`config.mk`:
```
export PLATFORM = asap7
export DESIGN_NAME = usb_rx_pkt_decoder_flat
export DESIGN_NICKNAME = d
export VERILOG_FILES = /design/src/rtl/usb_rx_pkt_decoder_if.sv /design/src/rtl/usb_rx_pkt_decoder.sv /design/src/flat_wrapper.sv
export SDC_FILE = /design/constraint.sdc
export NUM_CORES = 2
export LEC_CHECK = 0
export ABC_AREA = 1
export BUFFER_PORTS_ARGS = -buffer_cell BUFx2_ASAP7_75t_R
export CAP_MARGIN = 40
export CELL_PAD_IN_SITES_DETAIL_PLACEMENT = 0
export CELL_PAD_IN_SITES_GLOBAL_PLACEMENT = 1
export CORE_MARGIN = 1.5
export CORE_UTILIZATION = 45
export CORNER = BC
export CTS_BUF_LIST = BUFx16f_ASAP7_75t_R
export CTS_CLUSTER_DIAMETER = 30
export DETAILED_ROUTE_END_ITERATION = 8
export PLACE_DENSITY = 0.88
export SETUP_SLACK_MARGIN = 15.0
export SLEW_MARGIN = 10
export SYNTH_ARGS = -nofsm -noshare
export SYNTH_HDL_FRONTEND = slang
export SYNTH_SLANG_ARGS = --single-unit
```
`constraint.sdc`:
```
# times in ps, capacitances in fF
create_clock -name clk -period 340 [get_ports clk]
set_clock_uncertainty 15 [all_clocks]
set_input_delay 68 -clock clk [delete_from_list [all_inputs] [get_ports clk]]
set_output_delay 68 -clock clk [all_outputs]
set_load 10 [all_outputs]
```
`src/rtl/usb_rx_pkt_decoder_if.sv`:
```
// usb_rx_pkt_decoder_if: unstuffed bitstream in, decoded packet record out
interface usb_rx_pkt_decoder_if #(
    parameter int MAX_DATA_BYTES = 64,
    parameter int LEN_W = 7
);
    logic bstr;
    logic bstr_avail;
    logic bstr_done;
    logic [3:0] pkt_pid;
    logic [10:0] pkt_token;
    logic [8*MAX_DATA_BYTES-1:0] pkt_data;
    logic [LEN_W-1:0] pkt_len;
    logic pkt_avail;
    logic pkt_valid;
    logic [2:0] pkt_err;
    modport master (
        output bstr, bstr_avail, bstr_done,
        input pkt_pid, pkt_token, pkt_data, pkt_len, pkt_avail, pkt_valid, pkt_err
    );
    modport slave (
        input bstr, bstr_avail, bstr_done,
        output pkt_pid, pkt_token, pkt_data, pkt_len, pkt_avail, pkt_valid, pkt_err
    );
endinterface

```
`src/rtl/usb_rx_pkt_decoder.sv`:
```
// usb_rx_pkt_decoder: serial USB packet decoder with CRC5/CRC16 check; USB_RX_STRICT_SYNC_EN checks the SYNC pattern
module usb_rx_pkt_decoder #(
    parameter int MAX_DATA_BYTES = 64,
    parameter int SYNC_BITS = 8,
    parameter int LEN_W = 7
) (
    input logic clk,
    input logic rst,
    usb_rx_pkt_decoder_if.slave bus
);
    localparam int DW = 8 * MAX_DATA_BYTES;
    localparam int LIM = 8 * (MAX_DATA_BYTES + 2);
    localparam int BW = $clog2(LIM + 1);
    localparam int IW = $clog2(DW);
    localparam int CW = $clog2(SYNC_BITS + 8);
`ifdef USB_RX_STRICT_SYNC_EN
    localparam bit STRICT = 1'b1;
`else
    localparam bit STRICT = 1'b0;
`endif

    typedef enum logic [2:0] {IDLE, SYNC, PID, BODY, DRAIN, REPORT} state_t;
    state_t state, nxt;

    logic av, dn, b, end_pkt, rep;
    logic [CW-1:0] cnt;
    logic [7:0] pid;
    logic [BW-1:0] nb;
    logic [15:0] dl, crc16;
    logic [4:0] crc5;
    logic [DW-1:0] dbuf;
    logic [IW-1:0] wi;
    logic pfull, sbad, abt, ovf;
    logic tok, dat, at_lim, pid_bad, len_bad, crc_bad;
    logic [2:0] err, h_err;
    logic [LEN_W-1:0] c_len, h_len;
    logic [10:0] c_tok, h_tok;
    logic [DW-1:0] c_data, h_data;
    logic [3:0] h_pid;
    logic h_val;

    assign av = bus.bstr_avail;
    assign dn = bus.bstr_done;
    assign b = bus.bstr;
    assign end_pkt = dn || !av;
    assign rep = state == REPORT;
    assign wi = IW'(nb - BW'(16));

    assign tok = pid[1:0] == 2'b01 || pid[3:0] == 4'b0100;
    assign dat = pid[1:0] == 2'b11;
    assign at_lim = nb == (tok ? BW'(16) : BW'(LIM));
    assign pid_bad = !pfull || pid[7:4] != ~pid[3:0];
    assign len_bad = ovf || nb[2:0] != 3'd0 || (tok ? nb != BW'(16) : dat ? nb < BW'(16) : nb != '0);
    assign crc_bad = tok ? crc5 != 5'b01100 : dat && crc16 != 16'h800D;
    assign err = abt ? 3'd4 : STRICT && sbad ? 3'd5 : pid_bad ? 3'd1 : len_bad ? 3'd3 : crc_bad ? 3'd2 : 3'd0;
    assign c_len = dat && nb >= BW'(16) ? LEN_W'((nb - BW'(16)) >> 3) : '0;
    assign c_tok = tok ? dl[10:0] : '0;
    assign c_data = dat ? dbuf : '0;

    assign bus.pkt_avail = rep;
    assign bus.pkt_err = rep ? err : h_err;
    assign bus.pkt_valid = rep ? err == 3'd0 : h_val;
    assign bus.pkt_pid = rep ? pid[3:0] : h_pid;
    assign bus.pkt_len = rep ? c_len : h_len;
    assign bus.pkt_token = rep ? c_tok : h_tok;
    assign bus.pkt_data = rep ? c_data : h_data;

    always_ff @(posedge clk) state <= rst ? IDLE : nxt;

    always_comb begin
        nxt = state;
        case (state)
            IDLE: nxt = av ? (SYNC_BITS == 1 ? PID : SYNC) : IDLE;
            SYNC: nxt = end_pkt ? REPORT : cnt == CW'(SYNC_BITS - 1) ? PID : SYNC;
            PID: nxt = end_pkt ? REPORT : cnt == CW'(7) ? BODY : PID;
            BODY: nxt = end_pkt ? REPORT : at_lim ? DRAIN : BODY;
            DRAIN: nxt = end_pkt ? REPORT : DRAIN;
            default: nxt = IDLE;
        endcase
    end

    always_ff @(posedge clk) begin
        if (rst) begin
            {cnt, pid, nb, dl, crc16, crc5, pfull, sbad, abt, ovf} <= '0;
            dbuf <= '0;
            {h_err, h_val, h_pid, h_len, h_tok} <= '0;
            h_data <= '0;
        end else begin
            case (state)
                IDLE: if (av) begin
                    cnt <= CW'(SYNC_BITS != 1);
                    sbad <= b != (SYNC_BITS == 1);
                    {pid, nb, dl, pfull, abt, ovf} <= '0;
                    dbuf <= '0;
                end
                SYNC: if (av) begin
                    cnt <= cnt == CW'(SYNC_BITS - 1) ? '0 : cnt + 1'b1;
                    sbad <= sbad | (b != (cnt == CW'(SYNC_BITS - 1)));
                end
                PID: if (av) begin
                    pid <= {b, pid[7:1]};
                    cnt <= cnt + 1'b1;
                    if (cnt == CW'(7)) begin
                        pfull <= 1'b1;
                        crc5 <= '1;
                        crc16 <= '1;
                    end
                end
                BODY: if (av) begin
                    if (at_lim) ovf <= 1'b1;
                    else begin
                        nb <= nb + 1'b1;
                        // 16-bit delay line keeps the trailing CRC16 out of the payload
                        dl <= {b, dl[15:1]};
                        crc5 <= {crc5[3:0], 1'b0} ^ (crc5[4] ^ b ? 5'h05 : 5'h00);
                        crc16 <= {crc16[14:0], 1'b0} ^ (crc16[15] ^ b ? 16'h8005 : 16'h0000);
                        if (nb >= BW'(16)) dbuf[wi] <= dl[0];
                    end
                end
                REPORT: begin
                    h_err <= err;
                    h_val <= err == 3'd0;
                    h_pid <= pid[3:0];
                    h_len <= c_len;
                    h_tok <= c_tok;
                    h_data <= c_data;
                end
                default: ;
            endcase
            if (state inside {SYNC, PID, BODY, DRAIN} && !av && !dn) abt <= 1'b1;
        end
    end
endmodule

```
`src/flat_wrapper.sv`:
```
// flat-port wrapper written by rule: the top's interface ports become plain ports
module usb_rx_pkt_decoder_flat 
#(
    parameter int MAX_DATA_BYTES = 64,
    parameter int SYNC_BITS = 8,
    parameter int LEN_W = 7
)
  (clk, rst, bus_bstr, bus_bstr_avail, bus_bstr_done, bus_pkt_pid, bus_pkt_token, bus_pkt_data, bus_pkt_len, bus_pkt_avail, bus_pkt_valid, bus_pkt_err);
  usb_rx_pkt_decoder_if #(.MAX_DATA_BYTES(MAX_DATA_BYTES), .LEN_W(LEN_W)) bus_i ();
  input logic clk;
  input logic rst;
  input wire logic [$bits(bus_i.bstr)-1:0] bus_bstr;
  input wire logic [$bits(bus_i.bstr_avail)-1:0] bus_bstr_avail;
  input wire logic [$bits(bus_i.bstr_done)-1:0] bus_bstr_done;
  output wire logic [$bits(bus_i.pkt_pid)-1:0] bus_pkt_pid;
  output wire logic [$bits(bus_i.pkt_token)-1:0] bus_pkt_token;
  output wire logic [$bits(bus_i.pkt_data)-1:0] bus_pkt_data;
  output wire logic [$bits(bus_i.pkt_len)-1:0] bus_pkt_len;
  output wire logic [$bits(bus_i.pkt_avail)-1:0] bus_pkt_avail;
  output wire logic [$bits(bus_i.pkt_valid)-1:0] bus_pkt_valid;
  output wire logic [$bits(bus_i.pkt_err)-1:0] bus_pkt_err;
  assign bus_i.bstr = bus_bstr;
  assign bus_i.bstr_avail = bus_bstr_avail;
  assign bus_i.bstr_done = bus_bstr_done;
  assign bus_pkt_pid = bus_i.pkt_pid;
  assign bus_pkt_token = bus_i.pkt_token;
  assign bus_pkt_data = bus_i.pkt_data;
  assign bus_pkt_len = bus_i.pkt_len;
  assign bus_pkt_avail = bus_i.pkt_avail;
  assign bus_pkt_valid = bus_i.pkt_valid;
  assign bus_pkt_err = bus_i.pkt_err;
  usb_rx_pkt_decoder #(.MAX_DATA_BYTES(MAX_DATA_BYTES), .SYNC_BITS(SYNC_BITS), .LEN_W(LEN_W)) u_core (.clk(clk), .rst(rst), .bus(bus_i));
endmodule
```
# [Word level (Yosys, flattened, before mapping)]
# Cells that the tools add are included.
[word_totals] reg_bits=1115 in_bits=5 out_inout_bits=539 word_cells=154
[op_classes] add_sub_neg=3 magnitude_cmp=4 eq_ne=22 mux=71 n_bitwise=5 n_reduce_logical=32
[ops] operator="2-to-1 mux 512 bit" n=6
[ops] operator="one-hot mux 512 bit (2 select lines)" n=1
[ops] operator="bitwise mux 512 bit" n=1
[ops] operator="2-to-1 mux 16 bit" n=8
[ops] operator="one-hot mux 16 bit (2 select lines)" n=2
[ops] operator="2-to-1 mux 10 bit" n=4
[ops] operator="2-to-1 mux 3 bit" n=9
[ops] operator="2-to-1 mux 11 bit" n=2
[ops] operator="2-to-1 mux 4 bit" n=5
[ops] operator="2-to-1 mux 5 bit" n=4
[ops] operator="one-hot mux 10 bit (2 select lines)" n=1
[ops] operator="2-to-1 mux 8 bit" n=2
[ops] operator="inequality test 16 bit (second input constant)" n=1
[ops] operator="one-hot mux 8 bit (2 select lines)" n=1
[ops] operator="AND reduction 4 bit" n=4
[ops] operator="XOR 16 bit" n=1
[ops] operator="2-to-1 mux 1 bit" n=15
[ops] operator="one-hot mux 3 bit (5 select lines)" n=1
[ops] operator="2-to-1 mux 7 bit" n=2
[ops] operator="one-hot mux 4 bit (3 select lines)" n=1
[ops] operator="adder 10 x 1 -> 10 bit (second input constant)" n=1
[ops] operator="equality test 10 bit" n=1
[ops] operator=">= comparator 10 x 5 -> 1 bit (second input constant)" n=1
[ops] operator="< comparator 10 x 5 -> 1 bit (second input constant)" n=1
[ops] operator="other kinds (33)" n=62

# [Depth between registers and ports, before layout]
[depth] word_depth=10 depth_mapped=12 ltp_nobuf=10

# [Worst setup path before layout]
# Ideal clock, no wire load.
[synth_timing] kind="register to output" startpoint="register u_core.state[2]" endpoint="output port bus_pkt_err[1]" arrival_time_ps=246.6 required_ps=257.0 setup_slack_ps=10.4 stages_incl_launch_ff=9 n_path_buf=5 cell_sequence="DFFHQNx1 -> BUFx2 -> INVx1 -> AND3x1 -> BUFx2 -> BUFx2 -> BUFx2 -> BUFx2 -> AOI21x1"
[synth_between] elab_chain_cells=2
[synth_rtl] item="start: declaration" line="usb_rx_pkt_decoder.sv:23" text="state_t state, nxt;"
[synth_rtl] item="start signal: assignment" line="usb_rx_pkt_decoder.sv:68" text="always_ff @(posedge clk) state <= rst ? IDLE : nxt;"
[synth_rtl] item="equality test 3 bit" line="usb_rx_pkt_decoder.sv:46" text="assign rep = state == REPORT;"
[synth_rtl] item="via bus_pkt_avail" line="flat_wrapper.sv:19" text="output wire logic [$bits(bus_i.pkt_avail)-1:0] bus_pkt_avail;"
[synth_rtl] item="2-to-1 mux 3 bit"
[synth_rtl] item="end: declaration" line="flat_wrapper.sv:21" text="output wire logic [$bits(bus_i.pkt_err)-1:0] bus_pkt_err;"
# The timed path passes the listed nets, and every way through them passes these cells.

# [Worst setup path after layout]
[layout_timing] startpoint="register u_core.state[2]" endpoint="output port bus_pkt_data[397]"
[layout_between] elab_chain_cells=2
[layout_rtl] item="equality test 3 bit" line="usb_rx_pkt_decoder.sv:46"
[layout_rtl] item="2-to-1 mux 512 bit"
[layout_rtl] item="end: declaration" line="flat_wrapper.sv:17" text="output wire logic [$bits(bus_i.pkt_data)-1:0] bus_pkt_data;"
# Every way passes these cells.

==> metrics.md <==
| Metric | Value |
|---|---|
| Status | finished with violations |
| Failing checks | negative setup slack |
| Commonest cells in the netlist | INVx1, DFFHQNx1, OAI21x1 |
| Crit-path leading delay family | buffers and inverters |
| FFs w/ async S/R, synth | 0% |
| Worst EP arrival | between 300 and 400 ps |
| Area delta synth->final | 10.1% |
| CTS max path bufs | 3 |
| Routed Wire Length | between 20000 and 25000 microns |
| RSZ-0062 raised after global routing | true |
| CP max stage cell | DFFHQNx1 |
| # rows | between 150 and 200 |
| DIE WIDTH | 47.7 microns |
| Final #Nets | ~7.7k |
| DIE AREA | between 2000 and 2500 sq um |
| Cell with the most instances after synthesis | INVx1 |
| Synth Instances | between 7k and 8k |
| Post-synthesis register bit count | ~1.1k |
| Slew @ Worst Pin | 205 ps |
| Final setup vio count | 538 |
| Vias in the first global route | 55.5k |
| Final min period | 384 ps |
| Routability cong. | around 0.57 |
| Final Cycle Share | 113% |
| Endpoints failing hold | 0 |
| Die Height | 47.7 microns |
| Share of the synthesized area in the top cell type | 36.1% |
| GRT Overall Usage | between 10% and 20% |
| Wire per inst | about 2.8 microns |
| Total grt overflow | 0 |
| Worst Hold Class | primary input to flip-flop |
| Worst skew pair latency | 79 ps |
| CTS Buf Count | 60 |
| DR DRC count | 0 |
| Critical Path Sink Type | primary output |
| Sequential area share after synthesis | between 30% and 40% |
| Share of layout cells above drive strength 1 | 22.5% |
| Crit path required time | around 260 ps |
| # clock sinks | 1115 |
| Cells along the critical path | INVx2 -> AND3x4 -> BUFx10 -> BUFx6f -> AND3x1 -> INVx1 -> OAI21x1 -> BUFx3 |
| Max-Cap Viols | 0 |
| Total inserted antenna cells | 0 |
| Cell variety after synth | 35 |
| Starting Density | a little under half |
| Number of port buffers | around 540 |
| Critical path fanouts, max | 22 |
| Area of the mapped netlist | ~900 sq um |
| Pin count of the biggest net entering global routing | 75 |
| Drt pass-1 iters | 6 |
| M4 routed WL | between 2000 and 2500 microns |
| Peak supply drop | around 0.0056 V |
| Antenna-violating nets left | 0 |
| Worst path max stage delay | between 40 and 50 ps |
| Crit Path Category | flip-flop to primary output |
| # IOs | 544 |
| Hold Slack | between 15 and 20 ps |
| Syn Area/Cell | 0.123 sq um |
| Pwr/cell area | 9870 nW/um^2 |
| Fmax | about 2600 MHz |
| DRT M2 WL | 8660 microns |
| M3 routed WL | roughly 11000 microns |
| First-pass GRT wire length | 32700 microns |
| Synth Flop Type | DFFHQNx1 |
| Most area-hungry cell type in the Yosys netlist | DFFHQNx1 |
| Slew Limit Fails | 0 |
| Worst path bufs/invs | 5 |
| Core area | between 1500 and 2000 sq um |
| PnR worst setup slack | -44.2 ps |
| Leak pwr | between 600 and 700 nW |
| Syn Nets | 7325 |
| Placed Area | 941 sq um |
| Vias/cell | approximately 7.6 |
| Crit start category | flip-flop |
| Fill cell total of the finished layout | about 9.8k |
| CTS clk-pin slew, worst paths | roughly 15 ps |
| Place WS | about 22 ps |
| Synth area leaders | DFFHQNx1, OAI21x1, NOR2x1 |
| Slew HR | 35.8% |
| YS warnings | 1 |
| Root buffer cell | BUFx16f |
| CTS tree | done |
| H-Tree Depth | 2 |
| Finished Cell Area | between 900 and 1000 sq um |
| Vias post-DR | 61.7k |
| DR iter-0 viols | 1352 |
| Post-DP HPWL | approximately 16000 microns |
## final cells by class
| cell class | instances | area [sq um] | area share (%) |
|---|---|---|---|
| Multi-Input combinational cell | 4436 | 479 | 48.3 |
| Tap cell | 413 | 12.0 | 1.21 |
| Sequential cell | 1115 | 325 | 32.8 |
| Timing Repair Buffer | 931 | 99.5 | 10.0 |
| Clock inverter | 44 | 4.04 | 0.407 |
| Inverter | 1128 | 49.7 | 5.01 |
| Clock buffer | 68 | 21.8 | 2.20 |
## where the power goes
part           switching [mW]  internal (mW)
Sequential            0.00786           4.95
Combinational           0.756          0.248
Clock                    1.93           1.90
Total                    2.69           7.09
## tightest hold or removal path, delay by kind of cell
family,cells,cell delay (ps)
AO/OA/AOI/OAI,1,10
AND/OR/NAND/NOR,1,7
buffers and inverters,2,30
## flip-flops by register name (all words and copies together), names as in the netlist, 3 cells and up
register	cells
u_core.cnt	4
u_core.crc16	16
u_core.crc5	5
u_core.dbuf	512
u_core.dl	16
u_core.h_data	512
u_core.h_err	3
u_core.h_len	7
u_core.h_pid	4
u_core.h_tok	11
u_core.nb	10
u_core.pid	8
u_core.state	3
## worst paths after layout
| check | to | slack [ps] | cells after the start | startpoint |
|---|---|---|---|---|
| max | bus_pkt_data[397] | -44 | 8 | u_core.state[2] |
| min | u_core.dl[15] | 18 | 4 | bus_bstr |
| max reg2reg | u_core.dbuf[95] | 0.5 | 11 | u_core.pid[0] |
| min reg2reg | u_core.pfull | 22 | 1 | u_core.pfull |
## cells by family (layout without fill, tap and decap cells)
group | Yosys count | count (layout) | share of synthesized area [%]
AND/OR/NAND/NOR | 2761 | 2761 | 31.2
XOR/XNOR | 12 | 12 | 0.214
buffers and inverters | 1769 | 2171 | 10.8
AO/OA/AOI/OAI | 1663 | 1663 | 21.8
flip-flops | 1115 | 1115 | 36.1
## metal layers
| metal | part of all wire [%] | vias to the layer above | GRT usage (%) |
|---|---|---|---|
| M4 | 9.4 | 467 | 2.83 |
| M1 | - | 23800 | - |
| M6 | 0 | 0 | 0 |
| M7 | 0 | - | 0 |
| M3 | 49 | 3120 | 23.5 |
| M2 | 39 | 34300 | 27.3 |
| M5 | 2.6 | 4 | 1.70 |
## cell usage in the layout, fill, tap and decap left out, drive strengths merged, types with 21 or more instances in the layout
| master | count |
|---|---|
| AOI221 | 21 |
| DFFHQN | 1115 |
| AND2 | 632 |
| OAI21 | 1035 |
| AOI21 | 525 |
| AO21 | 22 |
| AND3 | 538 |
| NAND3 | 512 |
| NAND2 | 46 |
| BUF | 999 |
| OR5 | 22 |
| NOR2 | 992 |
| INV | 1169 |
## repair_timing
item / CTS / global route
hold endpoints to repair: 2 / 0
setup endpoints to repair: 539 / 656
resized for setup: 388 / 306
setup buffers: 8 / 36
cloned: 1 / 21
hold buffers: 4 / 0
pin swaps: 3 / 27
## metrics by stage
| stage | cells | power [mW] | setup TNS [ps] | utilization (%) |
|---|---|---|---|---|
| finish | 8135 | 9.78 | -16437 | 49.8 |
| global route | 8135 | 9.97 | -24406 | 49.8 |
| CTS | 8077 | 9.77 | -24079 | 49.0 |
| detailed placement | 7952 | 6.06 | 0 | 47.2 |
| global placement | 7950 | 6.06 | 0 | 47.2 |
| floorplan | 7320 | 5.93 | 0 | - |
No activity file was read; power rests on OpenSTA's default activity.
